### config.mk
export PLATFORM = asap7
export DESIGN_NAME = seq_divider
export DESIGN_NICKNAME = d
export VERILOG_FILES = /design/src/rtl/seq_divider.sv
export SDC_FILE = /design/constraint.sdc
export NUM_CORES = 1
export LEC_CHECK = 0
export BUFFER_PORTS_ARGS = -buffer_cell BUFx2_ASAP7_75t_R
export CAP_MARGIN = 0
export CORE_AREA = 1.5 1.5 11.3 11.5
export CORNER = BC
export DETAILED_ROUTE_END_ITERATION = 7
export DIE_AREA = 0 0 12.8 13
export PLACE_DENSITY = 0.61
export SYNTH_ARGS = -nofsm -noshare
export SYNTH_HDL_FRONTEND = slang
export SYNTH_SLANG_ARGS = --single-unit
### constraint.sdc
# times in ps, capacitances in fF
create_clock -name clk -period 256 [get_ports clk]
set_input_delay 51.2 -clock clk [delete_from_list [all_inputs] [get_ports clk]]
set_output_delay 51.2 -clock clk [all_outputs]
set_load 0.5 [all_outputs]
### src/rtl/seq_divider.sv
// seq_divider: iterative unsigned restoring divider, one trial subtraction per clock.
//
// Parameters:
//   WIDTH        operand / quotient / remainder width (2..32)
// Ports:
//   clk          clock, rising edge
//   rst          synchronous active-high reset
//   start        division request, honoured in IDLE or DONE
//   dividend     unsigned dividend, captured on an accepted start
//   divisor      unsigned divisor, captured on an accepted start
//   busy         high while iterating (CALC)
//   done         one-cycle strobe, results valid
//   quotient     result quotient, held until the next accepted start
//   remainder    result remainder, held until the next accepted start
//   div_by_zero  divisor was zero (only with zero detection)
//
// Optional feature macro: SEQ_DIVIDER_DIV_ZERO_DETECT_EN
//   defined     : divisor 0 skips CALC, done one cycle after start, div_by_zero=1
//   not defined : divisor 0 runs the normal algorithm, div_by_zero tied to 0
//
// State | meaning
// ------+---------------------------------------------
// IDLE  | ready for a new request
// CALC  | one shift/trial-subtract iteration per cycle
// DONE  | results present, done=1, accepts a new start

module seq_divider #(
  parameter int WIDTH = 8
) (
  input  logic             clk,
  input  logic             rst,
  input  logic             start,
  input  logic [WIDTH-1:0] dividend,
  input  logic [WIDTH-1:0] divisor,
  output logic             busy,
  output logic             done,
  output logic [WIDTH-1:0] quotient,
  output logic [WIDTH-1:0] remainder,
  output logic             div_by_zero
);

  localparam int CW = $clog2(WIDTH + 1);

  typedef enum logic [1:0] {
    S_IDLE = 2'd0,
    S_CALC = 2'd1,
    S_DONE = 2'd2
  } state_t;

  state_t           state, state_nxt;
  logic             accept;
  logic [CW-1:0]    cnt;
  logic [WIDTH-1:0] dvsr;
  logic [WIDTH-1:0] rem_w, quo_w;
  logic [WIDTH-1:0] rem_o, quo_o;
  logic [WIDTH:0]   shifted;
  logic [WIDTH:0]   trial;
  logic             borrow;
  logic [WIDTH-1:0] rem_nxt, quo_nxt;
  logic             last_iter;

  // The partial remainder never exceeds 2*divisor-1 after the shift, so a
  // WIDTH+1 bit subtraction is enough and its MSB is a clean borrow flag.
  assign shifted   = {rem_w, quo_w[WIDTH-1]};
  assign trial     = shifted - {1'b0, dvsr};
  assign borrow    = trial[WIDTH];
  assign rem_nxt   = borrow ? shifted[WIDTH-1:0] : trial[WIDTH-1:0];
  assign quo_nxt   = {quo_w[WIDTH-2:0], ~borrow};
  assign last_iter = (cnt == CW'(1));

  always_ff @(posedge clk) begin
    if (rst) begin
      state <= S_IDLE;
    end else begin
      state <= state_nxt;
    end
  end

  always_comb begin
    state_nxt = state;
    accept    = 1'b0;
    busy      = 1'b0;
    done      = 1'b0;
    case (state)
      S_IDLE: begin
        if (start) begin
          accept    = 1'b1;
          state_nxt = S_CALC;
        end
      end
      S_CALC: begin
        busy = 1'b1;
        if (last_iter) state_nxt = S_DONE;
      end
      S_DONE: begin
        done      = 1'b1;
        state_nxt = S_IDLE;
        if (start) begin
          accept    = 1'b1;
          state_nxt = S_CALC;
        end
      end
      default: state_nxt = S_IDLE;
    endcase
`ifdef SEQ_DIVIDER_DIV_ZERO_DETECT_EN
    if (accept && (divisor == '0)) state_nxt = S_DONE;
`endif
  end

`ifdef SEQ_DIVIDER_DIV_ZERO_DETECT_EN
  logic dbz_q;
  assign div_by_zero = dbz_q;
`else
  assign div_by_zero = 1'b0;
`endif

  always_ff @(posedge clk) begin
    if (rst) begin
      cnt   <= '0;
      dvsr  <= '0;
      rem_w <= '0;
      quo_w <= '0;
      rem_o <= '0;
      quo_o <= '0;
`ifdef SEQ_DIVIDER_DIV_ZERO_DETECT_EN
      dbz_q <= 1'b0;
`endif
    end else if (accept) begin
      dvsr  <= divisor;
      quo_w <= dividend;
      rem_w <= '0;
      cnt   <= CW'(WIDTH);
      rem_o <= '0;
      quo_o <= '0;
`ifdef SEQ_DIVIDER_DIV_ZERO_DETECT_EN
      dbz_q <= 1'b0;
      if (divisor == '0) begin
        cnt   <= '0;
        quo_o <= '1;
        rem_o <= dividend;
        dbz_q <= 1'b1;
      end
`endif
    end else if (state == S_CALC) begin
      rem_w <= rem_nxt;
      quo_w <= quo_nxt;
      cnt   <= cnt - CW'(1);
      // Publish on the final iteration so results appear with done.
      if (last_iter) begin
        rem_o <= rem_nxt;
        quo_o <= quo_nxt;
      end
    end
  end

  assign quotient  = quo_o;
  assign remainder = rem_o;

endmodule

== Word-level counts from Yosys, hierarchy flattened ==
Cells that the tools add are included.

* Bits in latches: 0
* Memory bits (read-only): 0
* Memory bits (writable): 0
* Output and inout port bits: 19
* Word-level logic and storage cells: 35
* Memories: 0
* Register bits: 46

* Equality and inequality tests: 5
* Shift-type cells: 0
* Reduce and logical (&&, ||, !) cells: 6
* Mux-type cells: 13
* Bitwise operators: 1
* Multiply operators: 0
* Magnitude comparators: 0
* Add/sub/neg operators: 2
* Divide/modulo/power cells: 0

{| class="wikitable"
|+ Operators with widths
! kind !! number
|-
| 8-bit two-way mux || 3
|-
| 9-bit by 8-bit subtractor with 9-bit output || 1
|-
| 4-bit two-way mux || 2
|-
| 2-bit case mux with 3 select lines || 1
|-
| 1-bit two-way mux || 5
|-
| 4-bit by 1-bit equality test with 1-bit output, second input constant || 1
|-
| 2-bit two-way mux || 2
|-
| 2-bit inequality test, second input constant || 2
|-
| 2-bit AND reduction || 2
|-
| 2-bit OR reduction || 2
|-
| 4-bit by 1-bit subtractor with 4-bit output, second input constant || 1
|-
| 2-bit by 1-bit equality test with 1-bit output, second input constant || 1
|-
| 2-bit equality test, second input constant || 1
|-
| 2-bit logical NOT || 1
|-
| 2-bit nonzero test || 1
|-
| 1-bit inverter || 1
|}

== Logic depth before layout (Yosys ltp) ==
Gate-level depths: netlist of the first run.

* Word-level depth: 4
* Mapped depth: 10
* Mapped depth without buffers: 9

== Worst setup path before layout of the first run ==
No wires, ideal clock.

* Path kind: flip-flop to flip-flop
* Start: reg quo_w[7]
* End: reg rem_w[0]
* Required time: 245.4 ps
* Library setup time: 10.6 ps
* Stages on the path, launching flop included: 11
* Buffers on the path: 1
* Setup slack: 11.6 ps
* Data arrival time: 233.8 ps
* Cells stage by stage: DFFHQNx1 > INVx1 > NOR2x1 > FAx1 > MAJx2 > OAI21x1 > AO31x2 > XNOR2x1 > BUFx6f > AND4x1 > OR4x2

* Word-level cells in the longest chain between the ends: 2

{| class="wikitable"
|+ Ends and longest elaborated chain
! what !! line !! text
|-
| start: declaration || 54 || <nowiki>logic [WIDTH-1:0] rem_w, quo_w;</nowiki>
|-
| start signal: assignment || 130 || <nowiki>quo_w <= dividend;</nowiki>
|-
| start signal: assignment || 146 || <nowiki>quo_w <= quo_nxt;</nowiki>
|-
| 9-bit by 8-bit subtractor with 9-bit output || 65 || <nowiki>assign trial = shifted - {1'b0, dvsr};</nowiki>
|-
| 8-bit two-way mux (*) || 67 || <nowiki>assign rem_nxt = borrow ? shifted[WIDTH-1:0] : trial[WIDTH-1:0];</nowiki>
|-
| end signal: assignment || 145 || <nowiki>rem_w <= rem_nxt;</nowiki>
|-
| end: declaration || 54 ||
|}

Every way passes the cells marked *; elsewhere a longest branch is shown, timed or not.
A chain may end at the register's enable or synchronous reset.

== Worst setup path after layout of the first run ==
* Start: reg quo_w[7]
* End: reg rem_w[7]

* Word-level cells in the longest chain between the ends: 2

{| class="wikitable"
|+ Ends and longest elaborated chain
! what !! line
|-
| 9-bit by 8-bit subtractor with 9-bit output || 65
|-
| 8-bit two-way mux || 67
|}

Every way passes these cells.

==> flow_summary_export.csv, run 1 <==
group,metric,value,unit
finish,nFillCells,522,
drt,drc,0,
drt,route.m4.wl,42,µm
synth,synth.avg_cell_area,0.1284,µm²
clocking,clkSlewWorstSetupHoldPaths,32,ps
finish,regArea,13.41,µm²
grt,m3_usage,9.324,%
place,dpl.hpwl,528.5,µm
drt,viasPerCell,6.491,
setup_path,critPathCaptureType,"register",
setup_path,worst-setup-path-type,"register to register",
pwr,powerDensity,16210,nW/µm²
job,cap_violations,0,
finish,antenna_cells,0,
die,core,95.00,µm²
clocking,clkSinkCount,46,
setup_path,r2r_setup_slack,13,ps
synth,ys_ff_latch,46,
synth,synthFlopType,"DFFHQNx1",
die,ioPinCount,38,
sta,fin_crit,243.5,ps
grt,m2_usage,12.80,%
grt,busiest_layer,"M2",
sta,hold_viol_final,0,
sta,finalCritPeriodShare,95.11,%
die,die_w,12.80,µm
die,die_area,166.4,µm²
grt,grt_max_degree,25,
clocking,clock_latency,42,ps
sta,worst_pin_slew,94.75,ps
sta,finalMaxSlewViolations,0,
synth,yosys_warnings,1,
synth,synth.distinct_cells,34,
setup_path,path_cells,"INVx1, NOR2x1, FAx1, MAJx2, OAI21x1, AO31x2, XNOR2x1, AO32x1, AO21x1",
place,io_buffer_count,36,
sta,setup_viol,0,
finish,multiInputGateArea,20.27,µm²
setup_path,arrival,276,ps
pwr,p_leak,28.73,nW
drt,routed_wl,709,µm
run_status,outcome,"finished clean",
synth,netlist_instances,288,
die,num_rows,36,
grt,grt-ovfl-total,0,
grt,grtUsagem4,1.405,%
sta,finalClockSkew,4.397,ps
sta,setup_tns,0,ps
finish,final_nets,346,
sta,rsz0062_at_grt,"false",
grt,grt_use_total,5.194,%
finish,drive_gt1_share,44.95,%
place,place_congestion,0.5300,
synth,netlist_area,36.99,µm²
finish,area_delta_synth_final,13.92,%
clocking,cts-htree-levels,2,
drt,dr.pass1.iters,2,
setup_path,crit_slowest_cell,"XNOR2x1",
die,die_h,13,µm
drt,wl_m2,329,µm
setup_path,crit_path_max_fanout,17,
synth,synthArstFlopShare,0,%
drt,vias,2590,
clocking,cts_buffers,5,
grt,grt_pass1_wl,1.129,mm
synth,syn_nets,308,
sta,maxSlewHeadroom,70.39,%
drt,wire_per_inst,1.777,µm
die,initial_core_util,38.93,%
setup_path,critPathMaxStageDelay,40,ps
place,dp_slack,11.82,ps
grt,grt_pass1_vias,2395,
min_path,hold_class,"primary input to register",
drt,drt_iter0_drc,56,
drt,ant_nets,0,
sta,clock.fmax,4107,MHz
finish,finalCoreUtilization,44.35,%
setup_path,critPathLaunchType,"register",
clocking,clk_path_buf_depth,2,
sta,worst_slack,12.53,ps
clocking,cts_tree,"done",
synth,seq_area_frac_synth,36.26,%
setup_path,required,289,ps
drt,wl_m3,307,µm
pwr,ir_drop,0.003737,V
pwr,p_total,0.0006832,W
clocking,cts_root_buf,"BUFx2",
clocking,cts_setup_buffers,0,
## cells in the mapped netlist (3+ instances only)
master / count / area (µm²)
XNOR2x2: 10 / 1.604
AO32x1: 9 / 1.050
OR3x1: 13 / 1.137
AND3x1: 21 / 1.837
OA21x2: 19 / 1.939
MAJx2: 6 / 0.7873
INVx1: 38 / 1.662
OR3x4: 6 / 0.7873
BUFx2: 15 / 1.094
DFFHQNx1: 46 / 13.41
OR3x2: 4 / 0.4082
AND2x2: 11 / 0.9623
XNOR2x1: 4 / 0.6998
XOR2x2: 3 / 0.4811
OA211x2: 18 / 2.100
OAI21x1: 3 / 0.3499
AO21x1: 7 / 0.6124
NOR2x1: 8 / 0.6998
AND4x1: 9 / 0.9185
NAND2x1: 18 / 1.575
## final cells by class
| type | instances | area share [%] |
|---|---|---|
| Multi-Input combinational cell | 183 | 48.10 |
| Sequential cell | 46 | 31.83 |
| Timing Repair Buffer | 49 | 8.927 |
| Tap cell | 72 | 4.983 |
| Inverter | 40 | 4.221 |
| Clock buffer | 7 | 1.592 |
| Clock inverter | 1 | 0.2422 |
| Tie cell | 1 | 0.1038 |
## per-stage QoR
stage                     cells  cell area [µm²]  hold WS [ps]
final                       399            42.14         16.23
after global routing        399            42.14         14.70
after CTS                   399            42.15         15.27
after detailed placement    391            41.38         51.42
after global placement      391            41.38         51.22
after floorplan             288            36.99         45.93
## cells by family (layout without fill, tap and decap cells)
family	after synthesis	in the layout	share of synthesized area [%]
adders and majority gates	7	7	2.680
DFF	46	46	36.26
AOI/OAI and AO/OA	64	64	20.14
and+or+nand+nor	95	95	24.48
other	1	1	0.1182
buffers and inverters	58	97	8.790
xor gates and xnor gates	17	17	7.529
## worst max-delay path: cells and delay by family, from the launching register on
kind / cells / cell delay, ps
adder cells (fa/ha/maj): 2 / 49
buffers and inverters: 1 / 9
AO/OA/AOI/OAI: 4 / 78
AND/OR/NAND/NOR: 1 / 15
flip-flops: 1 / 40
XOR/XNOR: 1 / 40
## metal layers
layer	share of wire (%)	up-vias
M3	43	111
M4	5.9	28
M2	46	1391
M6	0	0
M7	0	-
M5	4.2	0
M1	-	1060
## cells in the final DEF, fill, tap and decap left out
master / count
AO31x2: 1
BUFx3: 13
AND3x1: 21
OR3x2: 4
INVx1: 38
XNOR2x2: 11
OR4x2: 2
OR3x4: 6
NAND2x1: 18
OA222x2: 1
NOR2x1: 8
AOI21x1: 2
XOR2x2: 3
AOI211x1: 1
OR3x1: 13
OA211x2: 18
OAI21x1: 3
BUFx2: 42
OA22x2: 1
AND4x1: 9
TIELOx1: 1
BUFx12: 1
AO21x1: 7
INVx2: 2
INVx5: 1
AO32x1: 9
XNOR2x1: 3
DFFHQNx1: 46
AND3x2: 2
OA31x2: 2
MAJx2: 6
AND2x2: 11
OA21x2: 19
FAx1: 1
AND5x2: 1
## final timing paths
check / start / to / cells after the start
hold / removal: rst / cnt[3] / 2
hold reg to reg: quo_w[2] / quotient[3] / 2
setup reg to reg: quo_w[7] / rem_w[7] / 9
setup / recovery: quo_w[7] / rem_w[7] / 9
## where the power goes
part	leakage [nW]	switching [W]	internal [W]
sequential	7.51	0.0000150	0.000292
combinational	20.7	0.000107	0.000114
clock	0.571	0.0000928	0.0000618
## state kept, by name, indices dropped and copies added, names as in the netlist
name       cells
remainder      8
rem_w          8
dvsr           8
state          2
quotient       8
cnt            4
quo_w          8
## repair_timing
action,in CTS,in global routing
setup endpoints to repair,0,6
gates resized for setup,0,1
hold buffers,0,0
Power figures use the tool's default switching activity.
==> inputs of run 2 (changes only) <==
--- a/config.mk
+++ b/config.mk
@@ -9,6 +9,7 @@
 export CAP_MARGIN = 0
 export CORE_AREA = 1.5 1.5 11.3 11.5
 export CORNER = BC
+export CTS_BUF_LIST = BUFx4_ASAP7_75t_R BUFx8_ASAP7_75t_R
 export DETAILED_ROUTE_END_ITERATION = 7
 export DIE_AREA = 0 0 12.8 13
 export PLACE_DENSITY = 0.61
==> flow_summary_export.csv, run 2 (synthesis gave the netlist of run 1 again) <==
group,metric,value,unit
place,dpl.hpwl,528.5,µm
drt,viasPerCell,6.519,
pwr,p_leak,28.73,nW
clocking,clk_path_buf_depth,2,
setup_path,worst-setup-path-type,"register to register",
setup_path,arrival,279,ps
clocking,clkSlewWorstSetupHoldPaths,21,ps
die,die_area,166.4,µm²
place,place_congestion,0.5300,
setup_path,path_cells,"INVx1, NOR2x1, FAx1, MAJx2, OAI21x1, AO31x2, XNOR2x1, OR3x4, AND3x1",
drt,drt_iter0_drc,42,
clocking,cts_buffers,5,
clocking,cts_root_buf,"BUFx4",
clocking,clkSinkCount,46,
job,cap_violations,0,
finish,area_delta_synth_final,13.95,%
sta,worst_pin_slew,93.75,ps
run_status,outcome,"finished clean",
place,io_buffer_count,36,
pwr,ir_drop,0.003445,V
min_path,hold_class,"primary input to register",
finish,layout_commonest_cell,"DFFHQNx1",
drt,routed_wl,706,µm
setup_path,crit_slowest_cell,"XNOR2x1",
sta,hold_viol_final,0,
grt,grt_pass1_vias,2398,
sta,rsz0062_at_grt,"false",
setup_path,critPathLaunch,"quo_w[7]",
pwr,p_total,0.0006819,W
grt,grt-ovfl-total,0,
drt,drc,0,
finish,final_nets,346,
clocking,ctsHoldBuffers,0,
die,core,95.00,µm²
sta,fin_crit,242.5,ps
pwr,powerDensity,16180,nW/µm²
setup_path,r2r-start,"quo_w[7]",
finish,drive_gt1_share,44.65,%
sta,maxSlewHeadroom,70.70,%
clocking,cts_resized,0,
clocking,cts-htree-levels,2,
die,die_w,12.80,µm
drt,ant_nets,0,
die,initial_core_util,38.93,%
clocking,cts_setup_buffers,0,
setup_path,required,292,ps
sta,setup_tns,0,ps
die,die_h,13,µm
drt,route.m4.wl,44,µm
finish,antenna_cells,0,
drt,wl_m2,325,µm
setup_path,critPathMaxStageDelay,39,ps
die,ioPinCount,38,
setup_path,critPathLaunchType,"register",
sta,clock.fmax,4124,MHz
sta,finalMaxSlewViolations,0,
finish,final_cell_mix,"46 x DFFHQNx1, 38 x INVx1, 36 x BUFx2",
die,num_rows,36,
drt,wl_m3,304,µm
drt,vias,2601,
grt,grt_max_degree,25,
sta,finalClockSkew,3.210,ps
grt,grt_pass1_wl,1.130,mm
drt,wire_per_inst,1.769,µm
clocking,clock_latency,44,ps
min_path,hold_path_startpoint,"rst",
drt,dr.pass1.iters,3,
setup_path,critPathCaptureType,"register",
setup_path,crit_path_max_fanout,16,
sta,setup_viol,0,
clocking,cts_tree,"done",
sta,finalCritPeriodShare,94.72,%
grt,grt_use_total,5.219,%
==> run 2: cell types whose count changed in the layout (fill, tap and decap cells not counted), sizes merged <==
cell and delta:
INV +1, BUF -1
==> run 2: worst max-delay path: cells and delay by family, from the launching register on <==
| family | cells | cell delay [ps] |
|---|---|---|
| compound gates | 2 | 35 |
| xor+xnor | 1 | 39 |
| fa+ha+maj | 2 | 49 |
| buf+inv | 1 | 9 |
| flops | 1 | 38 |
| simple gates | 3 | 62 |
==> run 2: worst paths after layout <==
path	endpoint	slack, ps	depth (start not counted)
max	remainder[3]	14	9
min	cnt[3]	15	2
max reg2reg	remainder[3]	14	9
min reg2reg	quotient[3]	51	2
==> run 2: per-layer routing <==
metal	vias to the layer above	part of all wire [%]	global-route usage [%]
M7	-	0	0
M6	0	0	0
M5	0	4.5	2.015
M4	26	6.2	1.405
M3	116	43	9.268
M2	1402	46	12.86
M1	1057	-	-
==> run 2: cell type report <==
cell class                      instances  area [µm²]
Tie cell                                1     0.04374
Multi-Input combinational cell        183       20.28
Tap cell                               72       2.100
Inverter                               40       1.779
Clock inverter                          2      0.1604
Fill cell                             523       52.85
Clock buffer                            6      0.6124
Timing Repair Buffer                   49       3.762
Sequential cell                        46       13.41
==> run 2: power by group <==
part           switching [W]  internal, W  leakage, nW
clock              0.0000930    0.0000609        0.571
combinational       0.000108     0.000113         20.6
sequential         0.0000150     0.000292         7.51
==> run 2: per-stage QoR <==
step	setup WS, ps	cells	utilization (%)	instance area, µm²	hold WS (ps)
after floorplan	11.63	288	-	36.99	45.93
after global placement	13.45	391	43.55	41.38	51.22
after detailed placement	11.82	391	43.55	41.38	51.42
after CTS	13.33	399	44.37	42.15	14.96
after global routing	3.756	399	44.37	42.15	15.03
final	13.53	399	44.37	42.15	14.96
==> inputs of run 3 (changes only) <==
--- a/config.mk
+++ b/config.mk
@@ -13,6 +13,7 @@
 export DETAILED_ROUTE_END_ITERATION = 7
 export DIE_AREA = 0 0 12.8 13
 export PLACE_DENSITY = 0.61
+export RECOVER_POWER = 25
 export SYNTH_ARGS = -nofsm -noshare
 export SYNTH_HDL_FRONTEND = slang
 export SYNTH_SLANG_ARGS = --single-unit
==> flow_summary_export.csv, run 3 (synthesis gave the netlist of run 1 again) <==
group,metric,value,unit
place,place_area,41.38,µm²
sta,setup_tns,0,ps
setup_path,r2r_end,"remainder[3]",
place,io_buffer_count,36,
drt,dr.pass1.iters,2,
setup_path,critPathMaxStageDelay,39,ps
clocking,clkSinkCount,46,
setup_path,crit_family,"simple AND/OR/NAND/NOR gates",
sta,fin_hold_ws,15.43,ps
run_status,outcome,"finished clean",
finish,antenna_cells,0,
clocking,clkSlewWorstSetupHoldPaths,21,ps
clocking,cts_resized,0,
setup_path,r2r_setup_slack,13,ps
grt,grt_pass1_wl,1.130,mm
setup_path,crit_slowest_cell,"XNOR2x1",
finish,final_cell_mix,"46 x DFFHQNx1, 38 x INVx1, 38 x BUFx2",
drt,drc,0,
clocking,clock_latency,44,ps
finish,drive_gt1_share,44.34,%
clocking,clk_path_buf_depth,2,
setup_path,reg2reg_depth,9,
grt,grt_use_total,5.219,%
pwr,ir_drop,0.003451,V
grt,grt_pass1_vias,2398,
sta,clock.fmax,4122,MHz
min_path,whs_endpoint,"cnt[3]",
pwr,powerDensity,16250,nW/µm²
finish,finalCoreUtilization,44.15,%
place,dpl.hpwl,528.5,µm
sta,hold_viol_final,0,
die,num_rows,36,
drt,vias,2609,
setup_path,r2r-start,"quo_w[7]",
sta,finalMaxSlewViolations,0,
grt,grt-ovfl-total,0,
die,die_area,166.4,µm²
min_path,hold_path_startpoint,"rst",
sta,setup_viol,0,
clocking,cts_tree,"done",
die,initial_core_util,38.93,%
setup_path,path_cells,"INVx1, NOR2x1, FAx1, MAJx2, OAI21x1, AO31x2, XNOR2x1, OR3x4, AND3x1",
die,die_w,12.80,µm
job,cap_violations,0,
sta,maxSlewHeadroom,70.54,%
clocking,cts_root_buf,"BUFx4",
die,ioPinCount,38,
min_path,holdPathStages,2,
setup_path,critPathLaunchType,"register",
finish,stdcell_area,41.95,µm²
finish,area_delta_synth_final,13.40,%
sta,rsz0062_at_grt,"false",
die,die_h,13,µm
die,core,95.00,µm²
place,place_congestion,0.5300,
setup_path,crit_path_max_fanout,16,
pwr,p_leak,28.61,nW
drt,ant_nets,0,
grt,grt_max_degree,25,
drt,viasPerCell,6.539,
sta,finalClockSkew,2.785,ps
min_path,hold_class,"primary input to register",
sta,finalCritPeriodShare,94.76,%
drt,wire_per_inst,1.777,µm
clocking,cts_buffers,5,
finish,final_nets,346,
drt,routed_wl,709,µm
sta,worst_pin_slew,94.28,ps
setup_path,required,292,ps
setup_path,path_buf_inv,1,
finish,layout_commonest_cell,"DFFHQNx1",
clocking,cts-htree-levels,2,
clocking,cts_setup_buffers,0,
clocking,ctsHoldBuffers,0,
sta,fin_crit,242.6,ps
setup_path,arrival,279,ps
setup_path,worst-setup-path-type,"register to register",
setup_path,critPathCaptureType,"register",
drt,drt_iter0_drc,49,
-- run 3: changes by cell type in the layout (fill, tap and decap cells not counted) --
cell    previous run  this run
BUFx3             13        11
AND5x1             0         1
BUFx2             36        38
AND5x2             1         0
-- run 3: layout make-up --
class / count / area, µm²
Clock buffer: 6 / 0.6124
Clock inverter: 2 / 0.1604
Fill cell: 525 / 53.06
Inverter: 40 / 1.779
Multi-Input combinational cell: 183 / 20.11
Sequential cell: 46 / 13.41
Tap cell: 72 / 2.100
Tie cell: 1 / 0.04374
Timing Repair Buffer: 49 / 3.732
-- run 3: worst max path at each step --
| stage | startpoint | endpoint | slack, ps | cells after the start |
|---|---|---|---|---|
| 4_1_cts | quo_w[7] | remainder[5] | 13 | 9 |
| 3_3_place_gp | quo_w[7] | remainder[3] | 13 | 9 |
| 6_report | quo_w[7] | remainder[3] | 13 | 9 |
| 5_1_grt | quo_w[7] | remainder[6] | 4 | 9 |
| 2_1_floorplan | quo_w[7] | rem_w[0] | 12 | 10 |
| 3_5_place_dp | quo_w[7] | remainder[5] | 12 | 9 |
-- run 3: power breakdown --
group          total [W]  switching (W)  internal [W]  leakage (nW)
Clock           0.000154      0.0000936     0.0000609         0.571
Sequential      0.000307      0.0000147      0.000292          7.51
Combinational   0.000220       0.000108      0.000113          20.5
Total           0.000682       0.000216      0.000466          28.6
-- run 3: per-stage QoR --
stage	instances	worst slack, ps	power, W
finish	399	13.42	0.0006816
global route	399	3.750	0.0007007
CTS	399	13.33	0.0006856
detailed placement	391	11.82	0.0005386
global placement	391	13.45	0.0005385
floorplan	288	11.63	0.0005209
-- run 3: worst register-to-register path, stage delays in order, from the launching register on --
cell	delay [ps]
DFFHQNx1	38
INVx1	9
NOR2x1	15
FAx1	23
MAJx2	27
OAI21x1	13
AO31x2	23
XNOR2x1	40
OR3x4	31
AND3x1	17
-- run 3: layer usage --
layer	track usage [%]	routed length, µm	vias to the layer above
M1	-	-	1057
M2	12.86	324	1399
M3	9.268	304	125
M4	1.405	49	28
M5	2.015	31	0
M6	0	0	0
M7	0	0	-
